### src/rtl/eth_rx_port_arb.sv
// eth_rx_port_arb: round-robin scheduler streaming per-port GMII receive FIFOs onto one core ingress bus.
// Optional saturating statistics counters are built when RX_ARB_STATS_EN is defined.
module eth_rx_port_arb #(
  parameter int NUM_PORTS = 4,
  parameter int PW = 2
) (
  input  logic                   clk,
  input  logic                   reset,
  input  logic [NUM_PORTS-1:0]    cmd_fifo_empty,
  output logic [NUM_PORTS-1:0]    cmd_fifo_re,
  input  logic [NUM_PORTS*72-1:0] cmd_fifo_dout,
  output logic [NUM_PORTS-1:0]    data_fifo_re,
  input  logic [NUM_PORTS*9-1:0]  data_fifo_dout,
  input  logic                   out_prog_full,
  output logic                   out_valid,
  output logic [7:0]             out_data,
  output logic                   out_sop,
  output logic                   out_eop,
  output logic [PW-1:0]          out_port,
  output logic [10:0]            out_len
`ifdef RX_ARB_STATS_EN
  ,
  output logic [31:0]            stat_pkt_fwd,
  output logic [15:0]            stat_drop_crc,
  output logic [15:0]            stat_drop_del
`endif
);
  typedef enum logic [2:0] {IDLE, CMD_WAIT, XFER, DRAIN, DONE} state_t;
  state_t state, state_nx;
  logic [PW-1:0] rr_ptr, grant, arb, idx;
  logic [10:0] len, rem;
  logic [71:0] cmd_sel;
  logic [8:0] data_sel;
  logic start, reading, first;
  logic unused_bits;
  assign cmd_sel = cmd_fifo_dout[72*int'(grant) +: 72];
  assign data_sel = data_fifo_dout[9*int'(grant) +: 9];
  assign unused_bits = ^{cmd_sel[71:54], cmd_sel[51:11], data_sel[8]};
  assign start = state == IDLE && !out_prog_full && !(&cmd_fifo_empty);
  assign reading = state == XFER || state == DRAIN;
  assign first = state == XFER && rem == len;
  // Descending scan so the port closest above rr_ptr is the last, winning assignment.
  always_comb begin
    arb = rr_ptr;
    idx = '0;
    for (int i = NUM_PORTS - 1; i >= 0; i--) begin
      idx = PW'((int'(rr_ptr) + i) % NUM_PORTS);
      if (!cmd_fifo_empty[idx]) arb = idx;
    end
  end
  always_ff @(posedge clk or negedge reset)
    if (!reset) state <= IDLE;
    else state <= state_nx;
  always_comb begin
    state_nx = state;
    case (state)
      IDLE:        state_nx = start ? CMD_WAIT : IDLE;
      CMD_WAIT:    state_nx = cmd_sel[10:0] == 11'd0 ? DONE : (cmd_sel[53] | cmd_sel[52]) ? DRAIN : XFER;
      XFER, DRAIN: state_nx = rem == 11'd1 ? DONE : state;
      default:     state_nx = IDLE;
    endcase
  end
  // cmd read is issued in the granting IDLE cycle so its word is ready in CMD_WAIT.
  always_comb begin
    cmd_fifo_re = reset && start ? NUM_PORTS'(1) << arb : '0;
    data_fifo_re = reading ? NUM_PORTS'(1) << grant : '0;
    out_data = out_valid ? data_sel[7:0] : 8'd0;
  end
  always_ff @(posedge clk or negedge reset)
    if (!reset) begin
      rr_ptr <= '0;
      grant <= '0;
      len <= '0;
      rem <= '0;
    end else begin
      if (start) grant <= arb;
      if (state == CMD_WAIT) begin
        len <= cmd_sel[10:0];
        rem <= cmd_sel[10:0];
      end
      if (reading) rem <= rem - 11'd1;
      if (state == DONE) rr_ptr <= grant == PW'(NUM_PORTS - 1) ? '0 : grant + 1'b1;
    end
  // Byte read in cycle n is presented by the FIFO in cycle n+1, so the flags lag the read by one.
  always_ff @(posedge clk or negedge reset)
    if (!reset) begin
      out_valid <= 1'b0;
      out_sop <= 1'b0;
      out_eop <= 1'b0;
      out_port <= '0;
      out_len <= '0;
    end else begin
      out_valid <= state == XFER;
      out_sop <= first;
      out_eop <= state == XFER && rem == 11'd1;
      out_len <= first ? len : 11'd0;
      if (first) out_port <= grant;
    end
`ifdef RX_ARB_STATS_EN
  logic bad;
  always_ff @(posedge clk or negedge reset)
    if (!reset) begin
      bad <= 1'b0;
      stat_pkt_fwd <= '0;
      stat_drop_crc <= '0;
      stat_drop_del <= '0;
    end else begin
      if (state == CMD_WAIT) begin
        bad <= cmd_sel[53] | cmd_sel[52];
        if (cmd_sel[53] && stat_drop_crc != '1) stat_drop_crc <= stat_drop_crc + 16'd1;
        if (cmd_sel[52] && !cmd_sel[53] && stat_drop_del != '1) stat_drop_del <= stat_drop_del + 16'd1;
      end
      if (state == DONE && !bad && len != 11'd0 && stat_pkt_fwd != '1) stat_pkt_fwd <= stat_pkt_fwd + 32'd1;
    end
`endif
endmodule

### config.mk
export PLATFORM = asap7
export DESIGN_NAME = eth_rx_port_arb
export DESIGN_NICKNAME = d
export VERILOG_FILES = /design/src/rtl/eth_rx_port_arb.sv
export SDC_FILE = /design/constraint.sdc
export NUM_CORES = 1
export LEC_CHECK = 0
export BUFFER_PORTS_ARGS = -buffer_cell BUFx2_ASAP7_75t_R
export CAP_MARGIN = 40
export CORE_MARGIN = 1
export CORE_UTILIZATION = 41
export CORNER = BC
export DETAILED_ROUTE_END_ITERATION = 16
export MAX_ROUTING_LAYER = M5
export PLACE_DENSITY = 0.9
export SYNTH_ARGS = -nofsm -noshare
export SYNTH_HDL_FRONTEND = slang
export SYNTH_SLANG_ARGS = --single-unit
### constraint.sdc
# times in ps, capacitances in fF
create_clock -name clk -period 270 [get_ports clk]
set_input_delay 13.5 -clock clk [delete_from_list [all_inputs] [get_ports clk]]
set_output_delay 13.5 -clock clk [all_outputs]
set_load 2 [all_outputs]
==> results of run 1 <==
-- state kept, by name, indices dropped and copies added (netlist names) --
signal / count
len: 11
out_len: 11
rem: 11
rr_ptr: 2
out_eop: 1
out_port: 2
out_valid: 1
grant: 2
state: 3
out_sop: 1
-- power by group --
part,switching (W),internal (W)
logic,0.000474,0.000535
registers,0.000114,0.000326
clock network,0.0000781,0.000102
-- cell usage after synthesis (all sizes together), types with 8 or more instances --
master	count
OR2	10
XOR2	13
AO21	26
INV	42
OA211	18
NOR2	22
AOI21	10
BUF	28
AND3	23
NAND2	32
AO22	8
DFFASRHQN	45
OA21	22
AO211	15
AND2	45
-- kinds of logic (layout without fill, tap and decap cells) --
kind of cell    count (synthesis)  after routing  synth area share
compound gates                118            118             0.289
other cells                     1             45          0.000823
flops                          45             45             0.321
buf+inv                        70            184            0.0886
xor+xnor                       13             13            0.0395
simple gates                  150            150             0.261
-- metrics by stage --
stage | hold WS [ps] | total power [W] | setup slack, ps | util | instance area, um^2
final | 5.88 | 0.00163 | 13.2 | 0.524 | 65.8
after global routing | 5.79 | 0.00169 | 3.18 | 0.524 | 65.8
after CTS | 4.74 | 0.00163 | 5.59 | 0.523 | 65.7
after detailed placement | 46.1 | 0.00145 | 40.4 | 0.514 | 64.5
after global placement | 45.4 | 0.00143 | 41.3 | 0.514 | 64.5
after floorplan | -3.40 | 0.00133 | 75.8 | - | 55.1
-- area by class of cell --
| class | instances | area, um^2 | share of cell area |
|---|---|---|---|
| clock buffers | 8 | 1.09 | 0.0166 |
| inverters | 42 | 1.94 | 0.0295 |
| multi-input cells | 281 | 31.3 | 0.477 |
| flip-flops and latches | 45 | 17.1 | 0.259 |
| well taps | 82 | 2.39 | 0.0363 |
| tie cells | 45 | 1.97 | 0.0299 |
| repair buffers | 134 | 9.99 | 0.152 |
-- worst max-delay path, cell delays in order (launching register included) --
cell,delay (ps)
DFFASRHQNx1_ASAP7_75t_R,44
BUFx6f_ASAP7_75t_R,26
INVx6_ASAP7_75t_R,29
AO21x1_ASAP7_75t_R,24
OR2x2_ASAP7_75t_R,15
OA211x2_ASAP7_75t_R,24
BUFx2_ASAP7_75t_R,16
-- metal layers --
layer / wire [um] / up-vias
M1: - / 1630
M2: 417 / 2202
M3: 556 / 330
M4: 196 / 29
M5: 16 / 0
M6: 0 / 0
M7: 0 / -
-- how the worst max path moves through the flow --
stage | start | endpoint | slack (ps)
finish | grant[1] | out_data[0] | 13
global route | grant[1] | out_data[0] | 3
floorplan | grant[1] | state[2] | 76
detailed placement | grant[1] | state[0] | 40
CTS | state[1] | cmd_fifo_re[3] | 6
global placement | grant[1] | state[0] | 41
-- what timing repair did --
action	4_1_cts	5_1_grt
hold endpoints to repair	3	0
setup buffers	0	1
endpoints found under the setup margin	0	10
hold buffers	1	0
gates resized for setup	0	2
==> insert_results.sql, run 1 <==
INSERT INTO impl_metrics (metric_group, metric, value, unit) VALUES
('route', 'first_iter_violations', '85', ''),
('floorplanning', 'design.core.area', '126', 'um^2'),
('logic_synthesis', 'ys_types', '37', ''),
('setup_path', 'rr_worst_depth', '6', ''),
('route', 'totalWireLength', '1190', 'um'),
('global_route', 'grtUsagem4', '0.0513', ''),
('timing', 'final.period_utilization', '0.951', ''),
('clocking', 'cts-htree-levels', '2', ''),
('clocking', 'clkLatencyLatePin', '42', 'ps'),
('placed_design', 'hpwl', '977', 'um'),
('pwr', 'vdd_drop_max', '0.00924', 'V'),
('logic_synthesis', 'yosys_most_used_dff', 'DFFASRHQNx1_ASAP7_75t_R', ''),
('timing', 'setup_tns', '0', 'ps'),
('floorplanning', 'die_h', '13.4', 'um'),
('logic_synthesis', 'asyncSetResetFlopFracSynth', '1.00', ''),
('logic_synthesis', 'netlist_instances', '397', ''),
('route', 'antenna_violation_net_count_after_detailed_routing', '0', ''),
('route', 'drt_drc_violations_left', '0', ''),
('timing', 'fin_worst_skew', '2.63', 'ps'),
('logic_synthesis', 'yosysWarnings', '1', ''),
('flow_run', 'cap_violations', '0', ''),
('setup_path', 'worstPathArrival', '243', 'ps'),
('logic_synthesis', 'synth_sequential_area_ratio', '0.321', ''),
('timing', 'time_the_final_worst_path_needs_with_i_o_delays_and_setup', '257', 'ps'),
('finish', 'final_nets', '885', ''),
('timing', 'worst_slew_pin_slew', '129', 'ps'),
('global_route', 'grt_usage', '0.107', ''),
('clocking', 'maximum_clock_path_buffer_count', '2', ''),
('clocking', 'cts-buffers-inserted', '5', ''),
('timing', 'number_of_setup_violations_in_the_final_report', '0', ''),
('logic_synthesis', 'yosys_register_bits', '45', ''),
('timing', 'worst_slew_margin_rel', '0.597', ''),
('global_route', 'grt_use_m3', '0.162', ''),
('route', 'via_per_inst', '6.58', ''),
('placed_design', 'globalplace.congestion', '0.656', ''),
('floorplanning', 'floorplan.rows', '41', ''),
('setup_path', 'reg2reg_to', 'state[0]', ''),
('floorplanning', 'num_io_pins', '363', ''),
('global_route', 'grtUsagem2', '0.175', ''),
('clocking', 'clk_root_buffer_cell', 'BUFx4_ASAP7_75t_R', ''),
('setup_path', 'reg2reg_from', 'grant[1]', ''),
('global_route', 'wire_length_of_the_first_global_routing_pass', '1900', 'um'),
('global_route', 'grt_overflow', '0', ''),
('clocking', 'cts.sinks', '45', ''),
('pwr', 'total_leakage_power', '35.1', 'nW'),
('timing', 'final_max_slew_viol_count', '0', ''),
('logic_synthesis', 'postSynthAreaPerCell', '0.134', 'um^2'),
('finish', 'final_cell_count_no_fill', '637', ''),
('setup_path', 'critPathLaunchType', 'register', ''),
('finish', 'antennaDiodeCount', '0', ''),
('route', 'post_drt_wl_per_cell', '1.86', 'um'),
('route', 'first_pass_iters', '4', ''),
('setup_path', 'cp_data_required_time', '257', 'ps'),
('floorplanning', 'dieArea', '179', 'um^2'),
('setup_path', 'r2r_setup_slack', '35', 'ps'),
('finish', 'most_common_cell_after_layout_fill_and_taps_aside', 'BUFx2_ASAP7_75t_R', ''),
('finish', 'syn_to_final_growth', '23.8', '%'),
('global_route', 'vias_in_the_first_global_route', '4131', ''),
('finish', 'drive_above_1_share', '0.505', ''),
('floorplanning', 'die-width', '13.4', 'um'),
('min_path', 'timing.hold.worst_path_depth', '4', ''),
('global_route', 'grt_start_max_net_pins', '53', ''),
('setup_path', 'worst_setup_path_end_kind', 'output pin', ''),
('placed_design', 'portBuffers', '122', ''),
('placed_design', 'place_inst', '627', ''),
('setup_path', 'timing.setup.critical_path_class', 'reg -> out', ''),
('setup_path', 'crit_path_max_fanout', '52', ''),
('floorplanning', 'start_util', '0.423', ''),
('min_path', 'hold_path_class', 'in -> reg', ''),
('timing', 'clock.fmax', '3890', 'MHz'),
('run_status', 'run_status', 'complete, no violations', '');
No activity file was read; power rests on OpenSTA's default activity.
==> inputs of run 2 (changes only) <==
- BUFFER_PORTS_ARGS: -buffer_cell BUFx2_ASAP7_75t_R -> -buffer_cell BUFx4_ASAP7_75t_R
==> run 2 against run 1 <==
Effect of this change: power grew 0.50%; critical path type unchanged; hold slack worse by 0.55 ps; cell count rose by 0.16%; global-route usage rose by 0.45 points; count of clock-buffer cells in the layout fell by 1; highest routed layer unchanged; clock power shrank 18%; wire length is 3.7% higher; die area did not move; register-to-register slack worse by 6 ps; core utilization rose by 2.7 points; via count increased by 0.67%; critical endpoint is now out_data[1].
==> insert_results.sql, run 2 (same netlist as run 1, synthesis figures left out) <==
INSERT INTO impl_metrics (metric_group, metric, value, unit) VALUES
('run_status', 'run_status', 'complete, no violations', ''),
('setup_path', 'worst_setup_path_end_kind', 'output pin', ''),
('finish', 'largestRegisters', 'len: 11 flops, out_len: 11 flops, rem: 11 flops', ''),
('clocking', 'clk_root_buffer_cell', 'BUFx4_ASAP7_75t_R', ''),
('global_route', 'grt_overflow', '0', ''),
('timing', 'final.period_utilization', '0.989', ''),
('setup_path', 'critPathLaunchType', 'register', ''),
('route', 'post_drt_wl_per_cell', '1.93', 'um'),
('min_path', 'hold_path_class', 'in -> async', ''),
('timing', 'time_the_final_worst_path_needs_with_i_o_delays_and_setup', '267', 'ps'),
('placed_design', 'portBuffers', '122', ''),
('floorplanning', 'start_util', '0.423', ''),
('placed_design', 'place_inst', '625', ''),
('setup_path', 'worstPathArrival', '254', 'ps'),
('finish', 'final_cell_count_no_fill', '638', ''),
('floorplanning', 'floorplan.rows', '41', ''),
('setup_path', 'crit_path_max_fanout', '52', ''),
('timing', 'hold_violation_total_from_the_final_report', '0', ''),
('setup_path', 'cp_data_required_time', '257', 'ps'),
('global_route', 'grt_usage', '0.111', ''),
('floorplanning', 'die-width', '13.4', 'um'),
('finish', 'top_library_cells_by_usage_in_the_layout_fill_and_taps_aside', '127 x BUFx4_ASAP7_75t_R, 45 x AND2x2_ASAP7_75t_R, 45 x DFFASRHQNx1_ASAP7_75t_R, 45 x TIEHIx1_ASAP7_75t_R, 39 x INVx1_ASAP7_75t_R', ''),
('floorplanning', 'die_h', '13.4', 'um'),
('timing', 'clock.fmax', '3740', 'MHz'),
('route', 'totalWireLength', '1230', 'um'),
('timing', 'grt_setup_unrepaired', 'false', ''),
('global_route', 'wire_length_of_the_first_global_routing_pass', '1950', 'um'),
('pwr', 'vdd_drop_max', '0.00779', 'V'),
('route', 'via_per_inst', '6.61', ''),
('timing', 'number_of_setup_violations_in_the_final_report', '0', ''),
('route', 'via_count', '4219', ''),
('clocking', 'maximum_clock_path_buffer_count', '2', ''),
('route', 'first_pass_iters', '4', ''),
('timing', 'worst_slew_pin_slew', '107', 'ps'),
('clocking', 'cts-buffers-inserted', '5', ''),
('setup_path', 'timing.setup.critical_path_class', 'reg -> out', ''),
('clocking', 'clkLatencyLatePin', '44', 'ps'),
('timing', 'setup_tns', '0', 'ps'),
('placed_design', 'globalplace.congestion', '0.653', ''),
('clocking', 'cts-htree-levels', '2', ''),
('floorplanning', 'num_io_pins', '363', ''),
('route', 'drt_drc_violations_left', '0', ''),
('clocking', 'clkSlewWorstSetupHoldPaths', '21', 'ps'),
('timing', 'fin_worst_skew', '3.50', 'ps'),
('timing', 'final_max_slew_viol_count', '0', ''),
('clocking', 'cts.sinks', '45', ''),
('route', 'first_iter_violations', '111', ''),
('finish', 'most_common_cell_after_layout_fill_and_taps_aside', 'BUFx4_ASAP7_75t_R', ''),
('finish', 'final_nets', '886', ''),
('timing', 'worst_slew_margin_rel', '0.667', ''),
('floorplanning', 'dieArea', '179', 'um^2'),
('global_route', 'vias_in_the_first_global_route', '4116', ''),
('route', 'antenna_violation_net_count_after_detailed_routing', '0', ''),
('finish', 'syn_to_final_growth', '30.2', '%'),
('flow_run', 'cap_violations', '0', ''),
('global_route', 'grt_start_max_net_pins', '53', ''),
('clocking', 'cts_tree', 'done', ''),
('pwr', 'total_leakage_power', '39.2', 'nW'),
('placed_design', 'hpwl', '989', 'um'),
('finish', 'antennaDiodeCount', '0', ''),
('finish', 'drive_above_1_share', '0.505', ''),
('pwr', 'power.density', '23700', 'nW/um^2'),
('floorplanning', 'design.core.area', '126', 'um^2');
==> run 2: changes by cell type in the layout (fill, tap and decap cells not counted), sizes merged <==
cell and change:
INV +1
==> run 2: path summary, 6_finish.rpt <==
check / from / to / slack [ps] / cells past startpoint
max in group asynchronous: reset / state[0] / 197 / 5
min in group clk: out_prog_full / grant[1] / 8 / 4
worst max-delay path: grant[1] / out_data[1] / 3 / 6
worst min register to register: len[10] / out_len[10] / 46 / 1
worst max register to register: grant[1] / state[0] / 29 / 6
worst min-delay path: reset / rem[2] / 5 / 4
==> run 2: worst max-delay path: stages (launching register included) <==
cell	delay [ps]
DFFASRHQNx1_ASAP7_75t_R	46
BUFx6f_ASAP7_75t_R	23
INVx11_ASAP7_75t_R	22
AO21x1_ASAP7_75t_R	24
OR2x2_ASAP7_75t_R	16
OA211x2_ASAP7_75t_R	25
BUFx4_ASAP7_75t_R	20
==> run 2: metal layers <==
layer  vias to the layer above  global-route usage  wire, um
M7                           -                   -         0
M6                           0                   -         0
M5                           0              0.0135        19
M4                          34              0.0593       207
M3                         324               0.165       591
M2                        2228               0.180       412
M1                        1633                   -         -
==> run 2: report_power, final <==
group	switching (W)	leakage, nW	total, W	internal, W
sequential	0.000129	5.04	0.000455	0.000326
combinational	0.000462	33.5	0.00103	0.000573
clock	0.0000804	0.625	0.000148	0.0000678
==> run 2: area by class of cell <==
cell class	instances	area [um^2]
multi-input combinational	281	31.3
tap	82	2.39
clock buffer	7	0.758
clock inverter	1	0.0729
timing repair buffer	135	13.6
tie	45	1.97
fill	601	56.3
inverter	42	2.01
sequential	45	17.1
==> run 2: metrics by stage <==
stage	power (W)	setup slack (ps)	cell area, um^2	utilization	hold slack, ps
CTS	0.00162	3.45	69.0	0.550	6.46
detailed placement	0.00148	38.8	67.9	0.541	30.8
global placement	0.00146	41.4	67.9	0.541	30.7
finish	0.00164	2.97	69.2	0.551	5.32
global route	0.00169	2.52	69.2	0.551	7.52
floorplan	0.00133	75.8	55.1	-	-3.40
==> run 2: what timing repair did <==
item / CTS / global route
gates resized for setup: 0 / 5
hold buffers: 4 / 0
setup buffers: 0 / 1
setup endpoints to repair: 0 / 12
endpoints found under the hold margin: 45 / 0
==> inputs of run 3 (changes only) <==
- ABC_AREA: default -> 1
- CORE_UTILIZATION: 41 -> 42
- PLACE_DENSITY: 0.9 -> 0.91
==> run 3 against run 2 <==
Effect of this change: combinational power is 47% higher; area after synthesis is 4.3% higher; core utilization is 0.52 points higher; maximum frequency is 2.5% higher; flip-flop and latch count stayed put; non-clock buffer count is 2 higher; clock skew is 1.1 ps lower; register-to-register slack better by 9.8 ps; hold slack worse by 3.8 ps; largest power group unchanged; setup slack better by 6.5 ps.
==> insert_results.sql, run 3 <==
INSERT INTO impl_metrics (metric_group, metric, value, unit) VALUES
('run_status', 'run_status', 'complete, no violations', ''),
('floorplanning', 'num_io_pins', '363', ''),
('pwr', 'power.density', '29000', 'nW/um^2'),
('setup_path', 'worstPathCellList', 'BUFx6f > XOR2x1 > INVx3 > NAND2x2 > OAI21x1 > OAI21x1 > AOI21x1 > OAI21x1 > INVx2 > NOR2x1 > BUFx4', ''),
('floorplanning', 'die-width', '13.5', 'um'),
('timing', 'fin_worst_skew', '2.39', 'ps'),
('finish', 'final_nets', '944', ''),
('logic_synthesis', 'synth_top_cells_by_count', '66 x NAND2x1_ASAP7_75t_R, 61 x INVx1_ASAP7_75t_R, 52 x NOR2x1_ASAP7_75t_R, 45 x DFFASRHQNx1_ASAP7_75t_R, 32 x AOI21x1_ASAP7_75t_R', ''),
('floorplanning', 'floorplan.rows', '42', ''),
('clocking', 'clkLatencyLatePin', '42', 'ps'),
('clocking', 'cts.sinks', '45', ''),
('timing', 'final_max_slew_viol_count', '0', ''),
('pwr', 'switching_share', '0.495', ''),
('placed_design', 'globalplace.congestion', '0.658', ''),
('global_route', 'vias_in_the_first_global_route', '4466', ''),
('logic_synthesis', 'yosys_most_used_dff', 'DFFASRHQNx1_ASAP7_75t_R', ''),
('timing', 'worst_slew_margin_rel', '0.706', ''),
('finish', 'largestRegisters', 'len: 11 flops, out_len: 11 flops, rem: 11 flops', ''),
('clocking', 'maximum_clock_path_buffer_count', '2', ''),
('route', 'via_per_inst', '6.24', ''),
('clocking', 'cts-htree-levels', '2', ''),
('flow_run', 'cap_violations', '0', ''),
('global_route', 'wire_length_of_the_first_global_routing_pass', '2050', 'um'),
('route', 'post_drt_wl_per_cell', '1.79', 'um'),
('clocking', 'clk_root_buffer_cell', 'BUFx4_ASAP7_75t_R', ''),
('route', 'route.layer.m2.wl', '423', 'um'),
('timing', 'number_of_setup_violations_in_the_final_report', '0', ''),
('finish', 'drive_above_1_share', '0.362', ''),
('clocking', 'clkSlewWorstSetupHoldPaths', '18', 'ps'),
('pwr', 'vdd_drop_max', '0.00952', 'V'),
('placed_design', 'place_inst', '680', ''),
('setup_path', 'cp_slowest_cell', 'DFFASRHQNx1_ASAP7_75t_R', ''),
('route', 'first_iter_violations', '81', ''),
('logic_synthesis', 'count_leader_synth', 'NAND2x1_ASAP7_75t_R', ''),
('logic_synthesis', 'postSynthAreaPerCell', '0.124', 'um^2'),
('pwr', 'p_sw', '0.00104', 'W'),
('route', 'first_pass_iters', '4', ''),
('min_path', 'hold_path_class', 'in -> async', ''),
('route', 'via_count', '4351', ''),
('logic_synthesis', 'asyncSetResetFlopFracSynth', '1.00', ''),
('setup_path', 'r2r_setup_slack', '39', 'ps'),
('pwr', 'power.clock.fraction', '0.068', ''),
('setup_path', 'worstPathArrival', '247', 'ps'),
('floorplanning', 'die_h', '13.5', 'um'),
('pwr', 'seqPwrFrac', '0.211', ''),
('setup_path', 'timing.setup.critical_path_class', 'reg -> out', ''),
('floorplanning', 'start_util', '0.427', ''),
('route', 'drt_drc_violations_left', '0', ''),
('route', 'routed.top_layer', 'M5', ''),
('floorplanning', 'design.core.area', '130', 'um^2'),
('pwr', 'design_power_total', '0.00209', 'W'),
('global_route', 'grt_usage', '0.112', ''),
('logic_synthesis', 'yosys_register_bits', '45', ''),
('placed_design', 'hpwl', '1030', 'um'),
('global_route', 'grt_overflow', '0', ''),
('setup_path', 'critPathLaunchType', 'register', ''),
('logic_synthesis', 'synth_sequential_area_ratio', '0.308', ''),
('setup_path', 'crit_path_max_fanout', '7', ''),
('logic_synthesis', 'ys_types', '42', ''),
('clocking', 'cts_tree', 'done', ''),
('timing', 'final.period_utilization', '0.965', ''),
('timing', 'time_the_final_worst_path_needs_with_i_o_delays_and_setup', '261', 'ps'),
('finish', 'most_common_cell_after_layout_fill_and_taps_aside', 'BUFx4_ASAP7_75t_R', ''),
('route', 'dr_wl_m3', '605', 'um'),
('setup_path', 'critical-path-top-cell-by-count', 'OAI21x1_ASAP7_75t_R', ''),
('logic_synthesis', 'post_synth_instance_area', '55.4', 'um^2'),
('timing', 'hold_violation_total_from_the_final_report', '0', ''),
('setup_path', 'cp_data_required_time', '257', 'ps'),
('placed_design', 'portBuffers', '122', ''),
('pwr', 'total_leakage_power', '39.7', 'nW'),
('logic_synthesis', 'yosys.area.top_type', 'DFFASRHQNx1_ASAP7_75t_R', ''),
('finish', 'top_library_cells_by_usage_in_the_layout_fill_and_taps_aside', '126 x BUFx4_ASAP7_75t_R, 66 x NAND2x1_ASAP7_75t_R, 58 x INVx1_ASAP7_75t_R', ''),
('timing', 'setup_tns', '0', 'ps'),
('setup_path', 'timing.critical_path.from', 'rr_ptr[0]', ''),
('clocking', 'cts-buffers-inserted', '5', ''),
('logic_synthesis', 'post_synth_main_area_contributors', 'DFFASRHQNx1_ASAP7_75t_R 31%, NAND2x1_ASAP7_75t_R 10%, NOR2x1_ASAP7_75t_R 8.2%', ''),
('route', 'antenna_violation_net_count_after_detailed_routing', '0', ''),
('floorplanning', 'dieArea', '182', 'um^2'),
('setup_path', 'reg2reg_from', 'grant[1]', ''),
('timing', 'clock.fmax', '3840', 'MHz'),
('route', 'totalWireLength', '1250', 'um'),
('route', 'm4_length', '164', 'um'),
('finish', 'final_cell_count_no_fill', '697', ''),
('setup_path', 'cpPeakStageDelay', '44', 'ps'),
('setup_path', 'worst_setup_path_end_kind', 'output pin', ''),
('pwr', 'comb_power_share', '0.721', ''),
('pwr', 'cell_internal_pwr', '0.00106', 'W'),
('logic_synthesis', 'yosysWarnings', '1', ''),
('finish', 'syn_to_final_growth', '30.3', '%'),
('timing', 'worst_slew_pin_slew', '94.1', 'ps'),
('logic_synthesis', 'netlist_instances', '447', ''),
('finish', 'antennaDiodeCount', '0', ''),
('finish', 'fin_util', '0.556', ''),
('finish', 'fillers', '660', ''),
('logic_synthesis', 'synth_top_area_frac', '0.308', ''),
('global_route', 'grt_start_max_net_pins', '30', '');
==> run 3: changes by cell type in the layout (fill, tap and decap cells not counted), moves of 16 or more <==
cell,change
OA211x2_ASAP7_75t_R,-16
NOR2x1_ASAP7_75t_R,+37
NAND2x1_ASAP7_75t_R,+34
AND2x2_ASAP7_75t_R,-32
INVx1_ASAP7_75t_R,+19
AOI21x1_ASAP7_75t_R,+22
==> run 3: critical path, delay by kind of cell, from the launching register on <==
kind	cells	cell delay, ps
AO/OA/AOI/OAI	4	53
flip-flops	1	44
buffers and inverters	4	61
AND/OR/NAND/NOR	2	20
XOR/XNOR	1	25
==> run 3: final timing paths <==
| check | depth (start not counted) | end |
|---|---|---|
| hold / removal | 3 | grant[0] |
| hold reg to reg | 1 | rem[5] |
| setup / recovery | 11 | cmd_fifo_re[0] |
| setup reg to reg | 8 | state[0] |
| min in group clk | 5 | rem[5] |
| max in group asynchronous | 4 | rem[6] |
==> run 3: what timing repair did <==
item                       CTS  global route
hold buffers                 3             0
setup endpoints to repair    4            12
resized for setup            0             6
setup buffers                3             4
hold endpoints to repair    45             0
gates cloned                 0             0
pin swaps                    0             1
==> run 3: power groups by stage <==
stage	sequential [W]	combinational (W)	clock, W
final	0.000442	0.00151	0.000142
after global routing	0.000449	0.00157	0.000150
after CTS	0.000449	0.00145	0.000143
after detailed placement	0.000470	0.00142	0
after global placement	0.000466	0.00139	0
after floorplan	0.000418	0.00131	0
==> run 3: area by class of cell <==
type,instances,area (um^2),area share
multi-input combinational,312,32.8,0.454
clock buffer,7,0.758,0.0105
tap,84,2.45,0.0339
timing repair buffer,137,14.0,0.194
tie,45,1.97,0.0273
sequential,45,17.1,0.236
inverter,67,3.19,0.0442
==> run 3: per-layer routing <==
metal / up-vias / GRT usage
M7: - / -
M5: 0 / 0.0235
M1: 1734 / -
M4: 56 / 0.0367
M2: 2249 / 0.185
M3: 312 / 0.174
M6: 0 / -
==> run 3: cell families after synthesis <==
| family | share of synthesized area |
|---|---|
| compound gates | 0.251 |
| xor+xnor | 0.0321 |
| buf+inv | 0.102 |
| flops | 0.308 |
| other cells | 0.000789 |
| simple gates | 0.306 |
==> run 3: stage by stage <==
stage / cell area (um^2) / hold WS [ps] / setup slack, ps
5_1_grt: 72.2 / 2.89 / -0.482
4_1_cts: 71.6 / 4.58 / 0.0613
6_report: 72.2 / 1.48 / 9.46
3_3_place_gp: 70.2 / 32.3 / 25.0
2_1_floorplan: 57.3 / -3.40 / 70.3
3_5_place_dp: 70.2 / 31.7 / 22.2
